Note: the PDK is modified. The flow below ran on IHP SG13G2 with a modified .lib file, in which the cells' delays, pin capacitances and power were randomly rescaled. The results are therefore not those of the original IHP SG13G2. The other PDK files (.lef, .gds, wire RC) are unchanged.

<file path="config.mk">
export PLATFORM = ihp-sg13g2
export DESIGN_NAME = quadrilatero_lsu_multi_issue_controller
export DESIGN_NICKNAME = d
export VERILOG_FILES = /design/src/rtl/quadrilatero_lsu_multi_issue_controller.sv
export SDC_FILE = /design/constraint.sdc
export NUM_CORES = 1
export LEC_CHECK = 0
export ABC_AREA = 0
export BUFFER_PORTS_ARGS = -buffer_cell sg13g2_buf_2
export CAP_MARGIN = 20
export CORE_UTILIZATION = 35
export CTS_CLUSTER_SIZE = 8
export DETAILED_ROUTE_END_ITERATION = 7
export GPL_TIMING_DRIVEN = 1
export LIB_FILES = /design/modified/sg13g2_stdcell_typ_1p20V_25C.lib
export MAX_ROUTING_LAYER = Metal4
export SLEW_MARGIN = 25
export SYNTH_ARGS = -nofsm -noshare
export SYNTH_HDL_FRONTEND = slang
export SYNTH_SLANG_ARGS = --single-unit
</file>
<file path="constraint.sdc">
create_clock -name clk_i -period 1.28 [get_ports clk_i]
set_input_delay 0.064 -clock clk_i [delete_from_list [all_inputs] [get_ports clk_i]]
set_output_delay 0.064 -clock clk_i [all_outputs]
set_load 0.02 [all_outputs]
</file>
<file path="src/rtl/quadrilatero_lsu_multi_issue_controller.sv">
// In-order LSU issue queue feeding N_UNITS load/store units with round-robin unit selection.
// Latency: push in cycle t -> earliest start_o in t+2. Backpressure: issue_queue_full_o at usage >= N_SLOTS-FULL_MARGIN; pushes to a full queue without a pop are dropped.
// Optional perf counters via QUADRILATERO_LSU_PERF_CNT_EN.
module quadrilatero_lsu_multi_issue_controller #(
  parameter int unsigned N_SLOTS     = 4,
  parameter int unsigned N_UNITS     = 2,
  parameter int unsigned FULL_MARGIN = 1,
  parameter type         lsu_instr_t = logic [31:0],
  parameter type         lsu_conf_t  = logic [15:0]
) (
  input  logic                 clk_i,
  input  logic                 rst_ni,
  input  logic                 flush_i,
  input  logic                 dispatch_i,
  input  lsu_instr_t           dispatched_instr_i,
  input  lsu_conf_t            csr_config_i,
  output logic                 issue_queue_full_o,
  input  logic [N_UNITS-1:0]   busy_i,
  output logic [N_UNITS-1:0]   start_o,
  output lsu_instr_t           issued_instr_o      [N_UNITS],
  output lsu_conf_t            issued_instr_conf_o [N_UNITS],
`ifdef QUADRILATERO_LSU_PERF_CNT_EN
  output logic [31:0]          issued_cnt_o,
  output logic [31:0]          stall_cnt_o,
  output logic [15:0]          drop_cnt_o,
`endif
  output logic                 idle_o
);

  localparam int unsigned PW = (N_SLOTS > 1) ? $clog2(N_SLOTS) : 1;
  localparam int unsigned CW = $clog2(N_SLOTS + 1);
  localparam int unsigned UW = (N_UNITS > 1) ? $clog2(N_UNITS) : 1;

  localparam logic [CW-1:0] SLOTS_C   = CW'(N_SLOTS);
  localparam logic [CW-1:0] FULL_TH   = CW'(N_SLOTS - FULL_MARGIN);
  localparam logic [PW-1:0] PTR_LAST  = PW'(N_SLOTS - 1);
  localparam logic [UW-1:0] UNIT_LAST = UW'(N_UNITS - 1);

  lsu_instr_t        q_mem [N_SLOTS];
  logic [PW-1:0]     rd_ptr_q, wr_ptr_q;
  logic [CW-1:0]     usage_q;
  logic [UW-1:0]     rr_ptr_q;

  logic [N_UNITS-1:0] unit_free;
  logic               sel_vld;
  logic [UW-1:0]      sel_idx;
  logic [UW-1:0]      cand;
  logic               q_nonempty;
  logic               pop;
  logic               push_acc;

  function automatic logic [PW-1:0] ptr_inc(input logic [PW-1:0] p);
    return (p == PTR_LAST) ? '0 : p + PW'(1);
  endfunction

  // start_o lockout hides the cycle before a started unit raises busy_i
  assign unit_free  = ~busy_i & ~start_o;
  assign q_nonempty = (usage_q != '0);

  always_comb begin
    sel_vld = 1'b0;
    sel_idx = '0;
    cand    = rr_ptr_q;
    for (int k = 0; k < N_UNITS; k++) begin
      if (!sel_vld && unit_free[cand]) begin
        sel_vld = 1'b1;
        sel_idx = cand;
      end
      cand = (cand == UNIT_LAST) ? '0 : cand + UW'(1);
    end
  end

  assign pop      = q_nonempty && sel_vld && !flush_i;
  assign push_acc = dispatch_i && !flush_i && ((usage_q < SLOTS_C) || pop);

  assign issue_queue_full_o = (usage_q >= FULL_TH);
  assign idle_o             = !q_nonempty && (start_o == '0) && (busy_i == '0);

  always_ff @(posedge clk_i) begin
    if (push_acc) q_mem[wr_ptr_q] <= dispatched_instr_i;
  end

  always_ff @(posedge clk_i or negedge rst_ni) begin
    if (!rst_ni) begin
      rd_ptr_q <= '0;
      wr_ptr_q <= '0;
      usage_q  <= '0;
      rr_ptr_q <= '0;
      start_o  <= '0;
      for (int u = 0; u < N_UNITS; u++) begin
        issued_instr_o[u]      <= '0;
        issued_instr_conf_o[u] <= '0;
      end
    end else begin
      start_o <= '0;
      if (flush_i) begin
        rd_ptr_q <= '0;
        wr_ptr_q <= '0;
        usage_q  <= '0;
      end else begin
        if (push_acc) wr_ptr_q <= ptr_inc(wr_ptr_q);
        if (pop) begin
          rd_ptr_q                     <= ptr_inc(rd_ptr_q);
          start_o[sel_idx]             <= 1'b1;
          issued_instr_o[sel_idx]      <= q_mem[rd_ptr_q];
          issued_instr_conf_o[sel_idx] <= csr_config_i;
          rr_ptr_q                     <= (sel_idx == UNIT_LAST) ? '0 : sel_idx + UW'(1);
        end
        usage_q <= usage_q + CW'(push_acc) - CW'(pop);
      end
    end
  end

`ifdef QUADRILATERO_LSU_PERF_CNT_EN
  logic stall_evt, drop_evt;
  assign stall_evt = q_nonempty && !sel_vld;
  assign drop_evt  = dispatch_i && !flush_i && !push_acc;

  always_ff @(posedge clk_i or negedge rst_ni) begin
    if (!rst_ni) begin
      issued_cnt_o <= '0;
      stall_cnt_o  <= '0;
      drop_cnt_o   <= '0;
    end else if (flush_i) begin
      issued_cnt_o <= '0;
      stall_cnt_o  <= '0;
      drop_cnt_o   <= '0;
    end else begin
      if (pop && (issued_cnt_o != '1))      issued_cnt_o <= issued_cnt_o + 32'd1;
      if (stall_evt && (stall_cnt_o != '1)) stall_cnt_o  <= stall_cnt_o + 32'd1;
      if (drop_evt && (drop_cnt_o != '1))   drop_cnt_o   <= drop_cnt_o + 16'd1;
    end
  end
`endif

endmodule
</file>
<file path="ihp-sg13g2_excerpts/config.mk">
# Excerpt of ihp-sg13g2/config.mk
# The design's config.mk overrides what is set with ?=.
export DONT_USE_CELLS += \
sg13g2_lgcp_1 \
sg13g2_sighold \
sg13g2_slgcp_1 \
sg13g2_dfrbp_2
export IO_PLACER_V ?= Metal2
export IO_PLACER_H ?= Metal3
export CORE_MARGIN ?= 17.5
export PLACE_DENSITY ?= 0.65
export MIN_ROUTING_LAYER    ?= Metal2
export MAX_ROUTING_LAYER    ?= Metal5
</file>
<file path="ihp-sg13g2_excerpts/tech.lef">
# Excerpt of ihp-sg13g2/lef/sg13g2_tech.lef
LAYER Metal1
  TYPE ROUTING ;
  DIRECTION HORIZONTAL ;
  PITCH 0.42 ;
  WIDTH 0.16 ;
END Metal1
LAYER Metal2
  TYPE ROUTING ;
  DIRECTION VERTICAL ;
  PITCH 0.48 ;
  WIDTH 0.20 ;
END Metal2
LAYER Metal3
  TYPE ROUTING ;
  DIRECTION HORIZONTAL ;
  PITCH 0.42 ;
  WIDTH 0.20 ;
END Metal3
LAYER Metal4
  TYPE ROUTING ;
  DIRECTION VERTICAL ;
  PITCH 0.48 ;
  WIDTH 0.20 ;
END Metal4
LAYER Metal5
  TYPE ROUTING ;
  DIRECTION HORIZONTAL ;
  PITCH 0.42 ;
  WIDTH 0.20 ;
END Metal5
# Excerpt of ihp-sg13g2/lef/sg13g2_stdcell.lef
SITE CoreSite
  CLASS CORE ;
  SIZE 0.48 BY 3.78 ;
END CoreSite
</file>
<file path="ihp-sg13g2_excerpts/setRC.tcl">
# Excerpt of ihp-sg13g2/setRC.tcl
# Resistance in kohm and capacitance in pF, per um of wire. Final timing uses extracted values instead.
set_layer_rc -layer Metal2 -resistance 2.53519E-03 -capacitance 1.69121E-04
set_layer_rc -layer Metal3 -resistance 1.54329E-03 -capacitance 1.82832E-04
set_layer_rc -layer Metal4 -resistance 6.31424E-04 -capacitance 1.66454E-04
set_layer_rc -layer Metal5 -resistance 6.84051E-04 -capacitance 8.57431E-05
set_wire_rc -signal -resistance 2.07259E-03 -capacitance 1.73072E-04
set_wire_rc -clock -resistance 2.48603E-03 -capacitance 1.44812E-04
</file>
<file path="ihp-sg13g2_excerpts/modified/cells.lib">
/* Modified .lib (not the original IHP SG13G2 values) */
/* An excerpt, not the whole library; the values are the modified ones that the flow read. It holds,
   for a selection of cell families, the type with the most instances after synthesis (run 1). It
   also covers part of the worst setup path after synthesis (run 1). Some of that path's arcs have
   their delay table, with only the index points near the path's slews and loads. Where several
   tables fit an arc's edges, the slowest sets its delay; tables that set no delay on this path are
   left out. The other tables are samples, cut to their first index points. Everything else is left
   out. */
/* /design/modified/sg13g2_stdcell_typ_1p20V_25C.lib (modified) */
library (sg13g2_stdcell_typ_1p20V_25C) {
  delay_model : table_lookup;
  capacitive_load_unit (1,pf);
  leakage_power_unit : "1pW";
  time_unit : "1ns";
  voltage_unit : "1V";
  input_threshold_pct_fall : 50;
  input_threshold_pct_rise : 50;
  nom_voltage : 1.2;
  output_threshold_pct_fall : 50;
  output_threshold_pct_rise : 50;
  slew_lower_threshold_pct_fall : 20;
  slew_lower_threshold_pct_rise : 20;
  slew_upper_threshold_pct_fall : 80;
  slew_upper_threshold_pct_rise : 80;
  power_lut_template (POWER_7x7ds1) {
    variable_1 : input_transition_time;
    variable_2 : total_output_net_capacitance;
  }
  lu_table_template (TIMING_DELAY_7x7ds1) {
    variable_1 : input_net_transition;
    variable_2 : total_output_net_capacitance;
  }
  power_lut_template (passive_POWER_7x1ds1) {
    variable_1 : input_transition_time;
  }
  cell (sg13g2_a21oi_1) {
    area : 9.072;
    cell_leakage_power : 135.083;
    pin (Y) {
      direction : "output";
      function : "!((A1*A2)+B1)";
      timing () {
        related_pin : "A1";
        timing_sense : negative_unate;
        timing_type : combinational;
        cell_rise (TIMING_DELAY_7x7ds1) {
          index_1 ("0.0186, 0.0966, 0.174");
          index_2 ("0.001, 0.0234, 0.039");
          values ( \
            "0.0337753, 0.128666, 0.19349", \
            "0.0523064, 0.152037, 0.217166", \
            "0.0624504, 0.171685, 0.237643" \
          );
        }
      }
    }
    pin (A1) {
      direction : "input";
      capacitance : 0.00298378;
    }
    pin (A2) {
      direction : "input";
      capacitance : 0.003019;
    }
    pin (B1) {
      direction : "input";
      capacitance : 0.00284951;
    }
  }
  cell (sg13g2_and2_1) {
    area : 9.072;
    cell_leakage_power : 134.858;
    pin (X) {
      direction : "output";
      function : "(A*B)";
      timing () {
        related_pin : "A";
        timing_sense : positive_unate;
        timing_type : combinational;
        cell_rise (TIMING_DELAY_7x7ds1) {
          index_1 ("0.0186, 0.0966");
          index_2 ("0.001, 0.0234, 0.039");
          values ( \
            "0.0702754, 0.143187, 0.189512", \
            "0.104396, 0.17834, 0.224584" \
          );
        }
      }
    }
    pin (A) {
      direction : "input";
      capacitance : 0.00183064;
    }
    pin (B) {
      direction : "input";
      capacitance : 0.00182601;
    }
  }
  cell (sg13g2_buf_2) {
    area : 9.072;
    cell_leakage_power : 186.991;
    pin (X) {
      direction : "output";
      function : "A";
      internal_power () {
        related_pin : "A";
        rise_power (POWER_7x7ds1) {
          index_1 ("0.0186, 0.0966");
          index_2 ("0.001, 0.0468");
          values ( \
            "0.00621667, 0.00684755", \
            "0.00604724, 0.00651802" \
          );
        }
      }
    }
    pin (A) {
      direction : "input";
      capacitance : 0.00254068;
    }
  }
  cell (sg13g2_buf_4) {
    area : 14.5152;
    pin (X) {
      direction : "output";
      function : "A";
      timing () {
        related_pin : "A";
        timing_sense : positive_unate;
        timing_type : combinational;
        cell_rise (TIMING_DELAY_7x7ds1) {
          index_1 ("0.0186, 0.0966, 0.174");
          index_2 ("0.001, 0.0936, 0.156");
          values ( \
            "0.0659023, 0.136219, 0.177159", \
            "0.104683, 0.176099, 0.216827", \
            "0.132124, 0.205841, 0.246411" \
          );
        }
      }
    }
    pin (A) {
      direction : "input";
      capacitance : 0.00359109;
    }
  }
  cell (sg13g2_dfrbpq_1) {
    area : 48.9888;
    cell_leakage_power : 321.625;
    pin (Q) {
      direction : "output";
      function : "IQ";
      timing () {
        related_pin : "CLK";
        timing_sense : non_unate;
        timing_type : rising_edge;
        cell_rise (TIMING_DELAY_7x7ds1) {
          index_1 ("0.0186, 0.0966");
          index_2 ("0.0234, 0.039, 0.0648");
          values ( \
            "0.212694, 0.254277, 0.323272", \
            "0.249314, 0.291009, 0.35966" \
          );
        }
      }
    }
    pin (CLK) {
      direction : "input";
      capacitance : 0.00268659;
      internal_power () {
        rise_power (passive_POWER_7x1ds1) {
          index_1 ("0.0186, 0.0966");
          values ( \
            "0.0102735, 0.00991427" \
          );
        }
      }
    }
    pin (D) {
      direction : "input";
      capacitance : 0.00137703;
    }
    pin (RESET_B) {
      direction : "input";
      capacitance : 0.00493406;
    }
    ff (IQ,IQN) {
      clear : "RESET_B'";
      clocked_on : "CLK";
      next_state : "D";
    }
  }
  cell (sg13g2_inv_1) {
    area : 5.4432;
    cell_leakage_power : 56.0728;
    pin (Y) {
      direction : "output";
      function : "!(A)";
      timing () {
        related_pin : "A";
        timing_sense : negative_unate;
        timing_type : combinational;
        cell_rise (TIMING_DELAY_7x7ds1) {
          index_1 ("0.0186, 0.0966");
          index_2 ("0.001, 0.0234, 0.039");
          values ( \
            "0.0129558, 0.053485, 0.0807263", \
            "0.025095, 0.0802488, 0.108575" \
          );
        }
      }
    }
    pin (A) {
      direction : "input";
      capacitance : 0.00217926;
    }
  }
  cell (sg13g2_mux2_1) {
    area : 18.144;
    cell_leakage_power : 253.729;
    pin (X) {
      direction : "output";
      function : "(!S*A0)+(S*A1)";
      timing () {
        related_pin : "S";
        timing_sense : negative_unate;
        timing_type : combinational;
        when : "(A0 * !A1)";
        cell_fall (TIMING_DELAY_7x7ds1) {
          index_1 ("0.0186, 0.0966");
          index_2 ("0.001, 0.0234, 0.039");
          values ( \
            "0.0914806, 0.135091, 0.158935", \
            "0.113515, 0.157078, 0.181002" \
          );
        }
      }
      internal_power () {
        related_pin : "S";
        rise_power (POWER_7x7ds1) {
          index_1 ("0.0186, 0.0966, 0.174");
          index_2 ("0.001, 0.0234, 0.039");
          values ( \
            "0.00662604, 0.00690388, 0.00692396", \
            "0.00655936, 0.00682311, 0.00686574", \
            "0.00653659, 0.00674865, 0.00679362" \
          );
        }
      }
    }
    pin (A0) {
      direction : "input";
      capacitance : 0.00286397;
    }
    pin (A1) {
      direction : "input";
      capacitance : 0.00297115;
    }
    pin (S) {
      direction : "input";
      capacitance : 0.00520182;
    }
  }
  cell (sg13g2_nand4_1) {
    area : 10.8864;
    cell_leakage_power : 58.606;
    pin (Y) {
      direction : "output";
      function : "!(A*B*C*D)";
      timing () {
        related_pin : "C";
        timing_sense : negative_unate;
        timing_type : combinational;
        cell_rise (TIMING_DELAY_7x7ds1) {
          index_1 ("0.0186, 0.0966, 0.174");
          index_2 ("0.001, 0.0234");
          values ( \
            "0.0380949, 0.111576", \
            "0.0737466, 0.161415", \
            "0.0944036, 0.202201" \
          );
        }
      }
    }
    pin (A) {
      direction : "input";
      capacitance : 0.00267006;
    }
    pin (B) {
      direction : "input";
      capacitance : 0.00279962;
    }
    pin (C) {
      direction : "input";
      capacitance : 0.00281704;
    }
    pin (D) {
      direction : "input";
      capacitance : 0.00278939;
    }
  }
  cell (sg13g2_nor2_1) {
    area : 7.2576;
    cell_leakage_power : 61.3634;
    pin (Y) {
      direction : "output";
      function : "!(A+B)";
      timing () {
        related_pin : "A";
        timing_sense : negative_unate;
        timing_type : combinational;
        cell_rise (TIMING_DELAY_7x7ds1) {
          index_1 ("0.0186, 0.0966");
          index_2 ("0.001, 0.0234");
          values ( \
            "0.0285246, 0.117584", \
            "0.0446152, 0.138747" \
          );
        }
      }
    }
    pin (A) {
      direction : "input";
      capacitance : 0.00273661;
    }
    pin (B) {
      direction : "input";
      capacitance : 0.00262715;
    }
  }
  cell (sg13g2_o21ai_1) {
    area : 9.072;
    cell_leakage_power : 124.107;
    pin (Y) {
      direction : "output";
      function : "!((A1+A2)*B1)";
      timing () {
        related_pin : "A1";
        timing_sense : negative_unate;
        timing_type : combinational;
        cell_rise (TIMING_DELAY_7x7ds1) {
          index_1 ("0.0186, 0.0966, 0.174");
          index_2 ("0.001, 0.0234, 0.039");
          values ( \
            "0.0574837, 0.192319, 0.284646", \
            "0.0819995, 0.220188, 0.312758", \
            "0.0979402, 0.244038, 0.336947" \
          );
        }
      }
    }
    pin (A1) {
      direction : "input";
      capacitance : 0.00350641;
    }
    pin (A2) {
      direction : "input";
      capacitance : 0.00347422;
    }
    pin (B1) {
      direction : "input";
      capacitance : 0.00333802;
    }
  }
  cell (sg13g2_or2_1) {
    area : 9.072;
    cell_leakage_power : 139.023;
    pin (X) {
      direction : "output";
      function : "(A+B)";
      timing () {
        related_pin : "B";
        timing_sense : positive_unate;
        timing_type : combinational;
        cell_rise (TIMING_DELAY_7x7ds1) {
          index_1 ("0.0186, 0.0966, 0.174, 0.3294");
          index_2 ("0.001, 0.0234, 0.039");
          values ( \
            "0.050625, 0.114282, 0.156307", \
            "0.0837737, 0.148106, 0.190274", \
            "0.104559, 0.169709, 0.21172", \
            "0.133299, 0.201815, 0.243618" \
          );
        }
      }
    }
    pin (A) {
      direction : "input";
      capacitance : 0.00246875;
    }
    pin (B) {
      direction : "input";
      capacitance : 0.00229712;
    }
  }
  cell (sg13g2_tiehi) {
    area : 7.2576;
    cell_leakage_power : 50.5175;
    pin (L_HI) {
      direction : "output";
      function : "1";
    }
  }
  cell (sg13g2_xnor2_1) {
    area : 14.5152;
    cell_leakage_power : 112.965;
    pin (Y) {
      direction : "output";
      function : "!(A^B)";
      timing () {
        related_pin : "A";
        timing_sense : non_unate;
        timing_type : combinational;
        cell_rise (TIMING_DELAY_7x7ds1) {
          index_1 ("0.0186, 0.0966, 0.174");
          index_2 ("0.001, 0.0234");
          values ( \
            "0.0478686, 0.164045", \
            "0.0721053, 0.192353", \
            "0.0871615, 0.216803" \
          );
        }
      }
    }
    pin (A) {
      direction : "input";
      capacitance : 0.00421634;
    }
    pin (B) {
      direction : "input";
      capacitance : 0.00381623;
    }
  }
}
</file>
(results with the modified .lib)
The excerpt's cells in the synthesized netlist (run 1)
{"lib_cell": "dfrbpq_1", "count": 234, "total_area_um2": 11463.4}
{"lib_cell": "mux2_1", "count": 224, "total_area_um2": 4064.3}
{"lib_cell": "buf_2", "count": 16, "total_area_um2": 145.2}
{"lib_cell": "a21oi_1", "count": 9, "total_area_um2": 81.6}
{"lib_cell": "nor2_1", "count": 8, "total_area_um2": 58.1}
{"lib_cell": "buf_4", "count": 6, "total_area_um2": 87.1}
{"lib_cell": "inv_1", "count": 6, "total_area_um2": 32.7}
{"lib_cell": "nand4_1", "count": 5, "total_area_um2": 54.4}
{"lib_cell": "o21ai_1", "count": 4, "total_area_um2": 36.3}
{"lib_cell": "or2_1", "count": 4, "total_area_um2": 36.3}
{"lib_cell": "and2_1", "count": 2, "total_area_um2": 18.1}
{"lib_cell": "xnor2_1", "count": 1, "total_area_um2": 14.5}
{"lib_cell": "tiehi", "count": 1, "total_area_um2": 7.3}
{"lib_cell": "types not in the excerpt (14)", "count": 80, "total_area_um2": 1937.7}
{"lib_cell": "all cells", "count": 600, "total_area_um2": 18036.9}

Worst setup path after synthesis (run 1), arc by arc
OpenSTA, ideal clock, no wires.
{"block": "synth_launch", "path_type": "reg2reg", "launch_clk_at_ns": 0.0000}
{"lib_cell": "dfrbpq_1", "arc": "CLK->Q", "edge_in_out": "rise->rise", "input_transition_ns": 0.0000, "fanout": 3, "load_pF": 0.0250, "cell_delay_ns": 0.2083}
{"lib_cell": "or2_1", "arc": "B->X", "edge_in_out": "rise->rise", "input_transition_ns": 0.1053, "fanout": 1, "load_pF": 0.0037, "cell_delay_ns": 0.0940}
{"lib_cell": "buf_4", "arc": "A->X", "edge_in_out": "rise->rise", "input_transition_ns": 0.0281, "fanout": 9, "load_pF": 0.0263, "cell_delay_ns": 0.0899}
{"lib_cell": "nand3_1", "arc": "C->Y", "edge_in_out": "rise->fall", "input_transition_ns": 0.0405, "fanout": 1, "load_pF": 0.0025, "cell_delay_ns": 0.0838}
{"lib_cell": "buf_2", "arc": "A->X", "edge_in_out": "fall->fall", "input_transition_ns": 0.0608, "fanout": 7, "load_pF": 0.0180, "cell_delay_ns": 0.0965}
{"lib_cell": "nand4_1", "arc": "C->Y", "edge_in_out": "fall->rise", "input_transition_ns": 0.0386, "fanout": 1, "load_pF": 0.0037, "cell_delay_ns": 0.0567}
{"lib_cell": "buf_4", "arc": "A->X", "edge_in_out": "rise->rise", "input_transition_ns": 0.0478, "fanout": 6, "load_pF": 0.0662, "cell_delay_ns": 0.1302}
{"lib_cell": "buf_16", "arc": "A->X", "edge_in_out": "rise->rise", "input_transition_ns": 0.0758, "fanout": 10, "load_pF": 0.0525, "cell_delay_ns": 0.0873}
{"lib_cell": "mux2_1", "arc": "S->X", "edge_in_out": "rise->fall", "input_transition_ns": 0.0274, "fanout": 1, "load_pF": 0.0014, "cell_delay_ns": 0.0947}
{"block": "synth_capture", "arrival_time_ns": 0.9415, "required_time_ns": 1.1668, "slack_ns": 0.2253}

(results with the modified .lib)
==> metrics.md, run 1 <==
| Metric | Value |
|---|---|
| Warnings from Yosys | 1 |
| Grt Metal2 use | 14.1% |
| Largest net degree at the start of global routing | 9 |
| Die area | 0.0686 sq mm |
| Rel. slew slack | 89.0% |
| Hold Crit Class | in -> reg |
| Post-Syn Area | 0.0180 sq mm |
| Worst slew pin tran | 0.277 ns |
| Max_cap viols | 0 |
| P&R area growth vs syn | 27.3% |
| Root Buffer | buf_8 |
| Final period util | 91.6% |
| Combinational Power Share | 16.8% |
| Metal4 usage | 0% |
| HP Start | dispatch_i |
| Fill count | 2800 |
| Final hold vios | 0 |
| Sum Neg Setup Slack | 0 ns |
| Syn Inst Count | 600 |
| Worst reg-to-reg path cell count | 7 |
| Outcome | complete, no violations |
| Worst reg2reg path startpoint | start_o[1] |
| Worst-case clock buffer depth | 3 |
| Flops & latches, synth | 234 |
| GRT overflow | 0 |
| Skew-Pair Late Insertion Delay | 0.27 ns |
| Share of cells above drive strength 1 | 22.5% |
| Register share of total power | 60.8% |
| # clock sinks | 234 |
| Taps Inserted | 0 |
| Mux contribution to synthesized area | 29.3% |
| ANT nets after route | 0 |
| NetSw | 4910 uW |
| GR Util Metal3 | 11.2% |
| Pint | 16500 uW |
| Die span in x | 262 microns |
| Leak | 1.66 uW |
| Commonest non-fill, non-tap cell in the layout | dfrbpq_1 |
| Compound-Gate Fraction of Synth Area | 1.02% |
| Critical Path RT | 1.43 ns |
| Max-fanout violation count | 0 |
| Tmin final | 1.17 ns |
| CTS tree | built |
| Clock power frac | 22.3% |
| RSZ-0062 raised after global routing | false |
| ANT cells | 0 |
| Final std cells w/o fill | 1013 |
| H-tree levels | 3 |
| Post-synthesis xor/xnor area fraction | 0.0805% |
| Simple-gate share of the synthesized area | 2.03% |
| Hpwl dp | 24800 microns |
| Worst vdd ir | 7.77 mV |
| Antenna violations before repair | 0 |
| First-pass GRT wire length | 49300 microns |
| Sw frac | 22.9% |
| Setup Crit Path Kind | reg -> reg |
| Gr busiest metal | Metal2 |
| Type of origin of the critical path | register |
| Routed len/inst | 32.3 microns |
| Largest family of logic cells by synthesized area | multiplexers |
| Fmax | 853 MHz |
| Placed Area | 0.0205 sq mm |
| Num CTS Buffers | 39 |
| Pins Over Slew Limit | 0 |
| Nets | 1066 |
| Vias in the first global route | 6543 |
| Final instance area | 0.0230 sq mm |
| Final wirelength | 32700 microns |
| Worst EP arrival | 1.32 ns |
| Crit-path max FO | 8 |
| Most frequent cells in the layout | dfrbpq_1, mux2_1, buf_2 |
| Placeable core region | 0.0505 sq mm |
| Worst setup path start | start_o[1] |
| Placed Instances | 921 |
| Port buffer count | 153 |
| Initial Util | 35.7% |
| Clock transition at path regs | 0.02 ns |
| Routability cong. | 0.604 |
| Hold Path Depth | 4 |
| Final setup vio count | 0 |
| Routed vias | 5764 |
| DRT Pass-1 Iters | 4 |
| Ports | 154 |
| Capturing element type of the critical path | register |
| Number of cell rows | 59 |
| Vias per Instance | 5.69 |
| Drt drc | 0 |
| Pwr/cell area | 932 mW/mm^2 |
| Die Y | 262 microns |
| Register area share after synthesis | 63.6% |
| Avg Synthesized Cell Area | 30.1 sq um |
| Synth unique cells | 27 |
| Final Skew | 0.00725 ns |
| Total track usage | 8.66% |
| Initial DRC Count | 117 |
[cells by family (layout without fill, tap and decap cells)]
group,Yosys count,after routing
compound gates,18,18
simple gates,40,40
flops,234,234
mux,256,256
other cells,1,128
buf+inv,50,336
xor+xnor,1,1
[sequential cells by signal (all words and copies together) (netlist names)]
name                 cells
rd_ptr_q                 2
rr_ptr_q                 1
wr_ptr_q                 2
usage_q                  3
q_mem                  128
issued_instr_conf_o     32
start_o                  2
issued_instr_o          64
[timing repair]
action	CTS	global route
setup buffers	0	1
resized for setup	0	0
hold buffers	49	0
setup endpoints to repair	0	75
endpoints found under the hold margin	163	0
[metrics by stage]
step / worst slack, ns / hold WS [ns] / power (uW) / util [%]
after floorplan: 0.225 / 0.157 / 15100 / -
after global placement: 0.0486 / 0.214 / 16600 / 40.5
after detailed placement: 0.0322 / 0.214 / 16700 / 40.5
after CTS: 0.00439 / 0.0823 / 21600 / 45.4
after global routing: 0.0228 / 0.111 / 22300 / 45.4
final: 0.108 / 0.109 / 21400 / 45.4
[worst max-delay path: stages (launching register included)]
cell and delay [ns]:
dfrbpq_1 0.18, or2_1 0.12, buf_1 0.14, a21oi_1 0.06
and2_1 0.13, buf_4 0.13, buf_2 0.16, mux2_1 0.13
[power groups by stage]
| stage | clock network [uW] | registers [uW] | logic [uW] |
|---|---|---|---|
| after detailed placement | 0 | 13100 | 3580 |
| after floorplan | 0 | 13600 | 1460 |
| after global placement | 0 | 13100 | 3530 |
| final | 4780 | 13000 | 3600 |
| after global routing | 5140 | 13200 | 3920 |
| after CTS | 4850 | 13100 | 3670 |
[final timing paths]
check                                     end  slack, ns
max in group asynchronous  issued_instr_o[63]       0.75
min reg2reg                issued_instr_o[54]       0.27
max                        issued_instr_o[12]       0.11
min                               wr_ptr_q[0]       0.11
min in group asynchronous  issued_instr_o[53]       0.14
max reg2reg                issued_instr_o[12]       0.11
[layer usage]
metal	wire length, microns	up-vias	share of wire (%)
Metal1	-	3115	-
Metal3	16500	30	50
Metal5	0	-	0
Metal2	16100	2619	49
Metal4	106	0	0.32
[layout make-up]
class | instances | area [sq um] | area share (%)
Timing Repair Buffer | 288 | 3010 | 13.1
Clock inverter | 1 | 18.1 | 0.0790
Sequential cell | 234 | 11500 | 49.9
Inverter | 6 | 32.7 | 0.142
Tie cell | 128 | 929 | 4.05
Multi-Input combinational cell | 315 | 5850 | 25.5
Clock buffer | 41 | 1660 | 7.25
[cells in the mapped netlist, drive strengths merged]
library cell | n | area, sq um
nand3 | 4 | 36.3
dfrbpq | 234 | 11500
nor2 | 8 | 58.1
mux2 | 224 | 4060
o21ai | 4 | 36.3
nor4 | 4 | 43.5
a22oi | 1 | 10.8
and2 | 2 | 18.1
nand3b | 2 | 25.4
nand2b | 3 | 27.2
inv | 6 | 32.7
mux4 | 32 | 1220
a221oi | 2 | 29.0
and3 | 1 | 12.7
xnor2 | 1 | 14.5
buf | 44 | 686
nor3 | 2 | 18.1
tiehi | 1 | 7.26
a21oi | 9 | 81.6
nand4 | 5 | 54.4
nand2 | 5 | 36.3
a21o | 2 | 25.4
or2 | 4 | 36.3
No activity file was read; power rests on OpenSTA's default activity.
==> run 2, diff against run 1 <==
Settings changed: CTS_BUF_LIST set to sg13g2_buf_8.
(results with the modified .lib)
==> run 2 against run 1 <==
Maximum frequency grew 0.41%. Count of clock-buffer cells in the layout unchanged. Worst hold slack better by 0.012 ns. Sequential power barely moved. Register-to-register slack about the same. Power is 6.8% lower. Clock power shrank 30%. Cell area decreased by 3.0%. Highest routed layer unchanged. Core utilization is 1.4 points lower. First-iteration DRC count is 38% higher. Critical path depth is the same.
==> metrics.md, run 2 (synthesized netlist as in run 1, its figures left out) <==
| Metric | Value |
|---|---|
| Outcome | complete, no violations |
| Setup Crit Path Kind | reg -> reg |
| Share of cells above drive strength 1 | 22.5% (about the same) |
| Port buffer count | 153 (unchanged) |
| Final hold slack | 0.121 ns (+0.0122 ns) |
| P&R area growth vs syn | 23.5% |
| H-tree levels | 3 (unchanged) |
| CTS tree | built |
| Tmin final | 1.17 ns (-0.00478 ns) |
| Num CTS Buffers | 39 (unchanged) |
| Max_cap viols | 0 (unchanged) |
| Multi-input gate area | 0.00585 sq mm (unchanged) |
| Vias in the first global route | 6518 (-0.38%) |
| Number of cell rows | 59 (unchanged) |
| Worst reg2reg path startpoint | start_o[1] |
| # clock sinks | 234 (unchanged) |
| Root Buffer | buf_8 |
| Worst R2R Setup Slack | 0.11 ns (about the same) |
| Initial DRC Count | 162 (+38%) |
| Leak | 1.68 uW (+0.82%) |
| Slowest CP cell | dfrbpq_1 |
| Seq. cell area | 0.0115 sq mm (unchanged) |
| ANT nets after route | 0 (unchanged) |
| Routed vias | 5786 (+0.38%) |
| Pins Over Slew Limit | 0 (unchanged) |
| DRT Pass-1 Iters | 4 (unchanged) |
| Total track usage | 8.60% (-0.056 points) |
| Slowest stage delay, CP | 0.18 ns (about the same) |
| Worst setup path start | start_o[1] |
| Initial Util | 35.7% (unchanged) |
| Placeable core region | 0.0505 sq mm (unchanged) |
| Vias per Instance | 5.71 (+0.28%) |
| Worst Path Buf+Inv | 3 (unchanged) |
| Final setup vio count | 0 (unchanged) |
| Antenna violations before repair | 0 (unchanged) |
| Taps Inserted | 0 (unchanged) |
| Worst slew pin tran | 0.274 ns (-0.00315 ns) |
| Number of flip-flops under the largest register name | 128 (unchanged) |
| Final period util | 91.2% (-0.37 points) |
| Die Y | 262 microns (unchanged) |
| Type of origin of the critical path | register |
| Final Skew | 0.00928 ns (+0.00203 ns) |
| Worst EP arrival | 1.31 ns (about the same) |
| Total power draw | 19900 uW (-6.8%) |
| Placed Area | 0.0205 sq mm (unchanged) |
| Die span in x | 262 microns (unchanged) |
| Routability cong. | 0.604 (unchanged) |
| Routed len/inst | 32.2 microns (-0.12%) |
| Number of gates resized after cts | 0 (unchanged) |
| Commonest non-fill, non-tap cell in the layout | dfrbpq_1 |
| RSZ-0062 raised after global routing | false |
| First-pass GRT wire length | 48900 microns (-0.85%) |
| Top reg by flops | q_mem |
| GRT overflow | 0 (unchanged) |
| Hold Crit Class | in -> reg |
| Final Util | 44.1% (-1.4 points) |
| ANT cells | 0 (unchanged) |
| Critical Path RT | 1.42 ns (about the same) |
| Rel. slew slack | 89.1% (+0.13 points) |
| Clock transition at path regs | 0.03 ns (about the same) |
| Worst vdd ir | 6.55 mV (-16%) |
| Sum Neg Setup Slack | 0 ns (unchanged) |
| HP Start | dispatch_i |
| Max-fanout violation count | 0 (unchanged) |
| Capturing element type of the critical path | register |
| Worst-case clock buffer depth | 3 (unchanged) |
| Most frequent cells in the layout | dfrbpq_1, mux2_1, buf_2 |
| Final wirelength | 32700 microns (about the same) |
| Largest net degree at the start of global routing | 9 (unchanged) |
| Final instance area | 0.0223 sq mm (-3.0%) |
| Skew-Pair Late Insertion Delay | 0.26 ns (about the same) |
| Drt drc | 0 (unchanged) |
| CP Cell Sequence | or2_1 > buf_1 > a21oi_1 > and2_1 > buf_4 > buf_2 > mux2_1 |
| Largest regs | q_mem: 128 flops, issued_instr_o: 64 flops, issued_instr_conf_o: 32 flops |
| Pwr/cell area | 896 mW/mm^2 (-3.9%) |
| Hpwl dp | 24800 microns (unchanged) |
| Fmax | 857 MHz (+0.41%) |
| Nets | 1066 (unchanged) |
| Ports | 154 (unchanged) |
| Die area | 0.0686 sq mm (unchanged) |
| Fill count | 2853 (+1.9%) |
| Crit-path max FO | 8 (unchanged) |
| Final hold vios | 0 (unchanged) |
| Largest delay share family, worst path | buffers and inverters |
run 2: cell count changes in the layout (fill, tap and decap cells not counted), sizes merged:
cell and change:
inv +1
run 2: final timing paths:
path / cells past startpoint / to
min in group asynchronous: 2 / issued_instr_o[21]
max: 7 / issued_instr_o[12]
min reg2reg: 1 / issued_instr_conf_o[6]
max reg2reg: 7 / issued_instr_o[12]
min: 4 / wr_ptr_q[0]
max in group asynchronous: 3 / issued_instr_o[0]
run 2: layout make-up:
class / count / share of cell area (%)
Clock buffer: 41 / 4.34
Timing Repair Buffer: 288 / 13.5
Inverter: 6 / 0.147
Sequential cell: 234 / 51.5
Tie cell: 128 / 4.17
Multi-Input combinational cell: 315 / 26.3
Clock inverter: 2 / 0.106
run 2: power breakdown:
part	switching (uW)	total (uW)	internal, uW
sequential	832	13000	12200
clock	1810	3340	1530
combinational	1970	3610	1640
total	4610	19900	15300
run 2: timing repair:
action,in CTS,in global routing
setup endpoints to repair,0,65
hold buffers,49,0
setup buffers,0,1
hold endpoints to repair,163,0
run 2: worst min-delay path: stages:
cell	delay, ns
buf_2	0.08
buf_1	0.10
nand3_1	0.06
a21oi_1	0.04
run 2: stage by stage:
step | setup slack (ns) | cells
after global placement | 0.0486 | 921
after global routing | 0.0193 | 1014
after detailed placement | 0.0322 | 921
after floorplan | 0.225 | 727
final | 0.113 | 1014
after CTS | 0.00592 | 1013
run 2: per-layer routing:
metal   routed length (microns)  vias to the layer above  GRT usage (%)
Metal3                    16500                       31           11.3
Metal2                    15900                     2642           13.8
Metal1                        -                     3113              -
Metal5                        0                        -              -
Metal4                      233                        0              0
==> run 3, diff against run 2 <==
Settings changed: CAP_MARGIN 20 to not set, CORE_ASPECT_RATIO set to 1.2.
(results with the modified .lib)
==> run 3 against run 2 <==
First-iteration DRC count increased by 11%. Cell area decreased by 0.11%. Critical path type is now in -> reg. Die area about the same. Largest cell class unchanged. Combinational power about the same. Sequential share of layout area increased by 0.054 points. Setup slack improved by 0.041 ns. Global-route usage about the same. Sequential power about the same. Worst hold slack got worse by 0.098 ns. Clock power about the same. Critical path depth increased by 1.
==> metrics.md, run 3 (synthesized netlist as in run 1, its figures left out) <==
| Metric | Value |
|---|---|
| Capturing element type of the critical path | register |
| Final instance area | 0.0222 sq mm (-0.11%) |
| Worst EP arrival | 1.27 ns (-0.04 ns) |
| Final hold vios | 0 (unchanged) |
| Hold Crit Class | in -> async |
| Largest net degree at the start of global routing | 9 (unchanged) |
| Number of cell rows | 65 (+10%) |
| DR WL Metal3 | 14800 microns (-10%) |
| Final Util | 43.8% (-0.31 points) |
| ANT cells | 0 (unchanged) |
| Routed len/inst | 31.8 microns (-1.2%) |
| Final wirelength | 32400 microns (-0.86%) |
| Rel. slew slack | 90.7% (+1.6 points) |
| Placeable core region | 0.0508 sq mm (+0.60%) |
| Die span in x | 242 microns (-7.5%) |
| GRT overflow | 0 (unchanged) |
| Register share of total power | 65.1% (about the same) |
| P&R area growth vs syn | 23.3% |
| Crit-path max FO | 7 (-1) |
| Outcome | complete, no violations |
| Ports | 154 (unchanged) |
| First-pass GRT wire length | 49200 microns (+0.66%) |
| Final Skew | 0.00669 ns (-0.00258 ns) |
| Sw frac | 22.9% (-0.19 points) |
| Leak | 1.69 uW (+0.99%) |
| Vias per Instance | 5.62 (-1.5%) |
| Max-fanout violation count | 0 (unchanged) |
| Final period util | 88.0% (-3.2 points) |
| Clock transition at path regs | 0.03 ns (about the same) |
| Most frequent cells in the layout | dfrbpq_1, mux2_1, buf_2 |
| Initial DRC Count | 180 (+11%) |
| Tmin final | 1.13 ns (-0.0411 ns) |
| Worst slew pin tran | 0.232 ns (-0.0413 ns) |
| Num CTS Buffers | 39 (unchanged) |
| Die area | 0.0687 sq mm (about the same) |
| Fmax | 888 MHz (+3.7%) |
| Skew-Pair Late Insertion Delay | 0.25 ns (about the same) |
| RSZ-0062 raised after global routing | false |
| Antenna violations before repair | 0 (unchanged) |
| Share of cells above drive strength 1 | 22.9% (+0.40 points) |
| Worst reg2reg path startpoint | start_o[1] |
| Worst setup path start | flush_i |
| Pwr/cell area | 895 mW/mm^2 (-0.14%) |
| DRT Pass-1 Iters | 6 (+2) |
| Pint | 15300 uW (about the same) |
| Top reg by flops | q_mem |
| Root Buffer | buf_8 |
| Type of origin of the critical path | primary input |
| Commonest non-fill, non-tap cell in the layout | dfrbpq_1 |
| Total track usage | 8.61% (about the same) |
| Number of flip-flops under the largest register name | 128 (unchanged) |
| Metal4 wire length | 49 microns (-79%) |
| Die Y | 284 microns (+8.3%) |
| Worst-case clock buffer depth | 3 (unchanged) |
| Max_cap viols | 0 (unchanged) |
| WL Metal2 | 17500 microns (+10%) |
| Initial Util | 35.5% (-0.21 points) |
| Nets | 1070 (+0.38%) |
| Fill count | 2879 (+0.91%) |
| Routability cong. | 0.585 (-3.0%) |
| Port buffer count | 153 (unchanged) |
| Largest regs | q_mem: 128 flops, issued_instr_o: 64 flops, issued_instr_conf_o: 32 flops |
| Setup Crit Path Kind | in -> reg |
| Placed Area | 0.0204 sq mm (-0.12%) |
| H-tree levels | 3 (unchanged) |
| # clock sinks | 234 (unchanged) |
| NetSw | 4560 uW (-1.1%) |
| Hpwl dp | 24500 microns (-1.5%) |
| Clock power frac | 16.8% (about the same) |
| CTS tree | built |
| Combinational Power Share | 18.1% (about the same) |
| Critical Path RT | 1.42 ns (about the same) |
| Taps Inserted | 0 (unchanged) |
| Drt drc | 0 (unchanged) |
| Total power draw | 19900 uW (-0.25%) |
| ANT nets after route | 0 (unchanged) |
| Sum Neg Setup Slack | 0 ns (unchanged) |
| Worst vdd ir | 13.8 mV (+110%) |
| Final setup vio count | 0 (unchanged) |
| Number of gates resized after cts | 0 (unchanged) |
| Pins Over Slew Limit | 0 (unchanged) |
| Routed vias | 5723 (-1.1%) |
| Vias in the first global route | 6652 (+2.1%) |
-- run 3: cell types whose count changed in the layout (fill, tap and decap cells not counted) --
| cell | change |
|---|---|
| buf_1 | -1 |
| buf_2 | +8 |
| buf_8 | -5 |
| buf_4 | +2 |
-- run 3: area by class of cell --
cell class                 instances  area [sq um]  area share (%)
sequential                       234         11500            51.5
multi-input combinational        315          5850            26.3
timing repair buffer             292          2980            13.4
clock buffer                      41           967            4.35
tie                              128           929            4.18
inverter                           6          32.7           0.147
clock inverter                     2          23.6           0.106
-- run 3: worst max-delay path, cell delays in order --
cell and delay (ns):
dlygate4sd3_1 0.34, buf_2 0.11, buf_1 0.12, nor2_1 0.07, nand4_1 0.13, buf_2 0.15, buf_1 0.17, mux2_1 0.11
-- run 3: per-stage QoR --
stage	instances	setup WS, ns	hold slack (ns)
5_1_grt	1018	0.0676	0.00677
4_1_cts	1017	0.0806	0.0171
3_5_place_dp	925	0.0941	0.224
6_report	1018	0.154	0.0239
2_1_floorplan	727	0.225	0.157
3_3_place_gp	925	0.0907	0.222
-- run 3: final timing paths --
check | to | slack (ns) | cells after the start
worst max-delay path | q_mem[3][9] | 0.15 | 8
worst min-delay path | rr_ptr_q | 0.02 | 1
worst max register to register | q_mem[3][9] | 0.16 | 7
worst min register to register | issued_instr_o[9] | 0.27 | 1
max in group asynchronous | issued_instr_o[46] | 0.74 | 3
min in group clk_i | wr_ptr_q[0] | 0.14 | 4
-- run 3: power groups by stage --
stage	logic [uW]	registers (uW)	clock network [uW]
floorplan	1460	13600	0
global placement	3520	13000	0
detailed placement	3570	13100	0
CTS	3660	13000	3420
global route	3920	13200	3700
finish	3600	13000	3330
-- run 3: metal layers --
layer,share of wire [%],vias up,GRT usage [%]
Metal1,-,3123,-
Metal2,54,2582,15.3
Metal3,46,18,10.1
Metal4,0.15,0,0
Metal5,0,-,-
-- run 3: repair_timing --
action,in CTS,in global routing
setup buffers,0,1
hold buffers,49,0
setup endpoints to repair,0,51
endpoints found under the hold margin,164,0
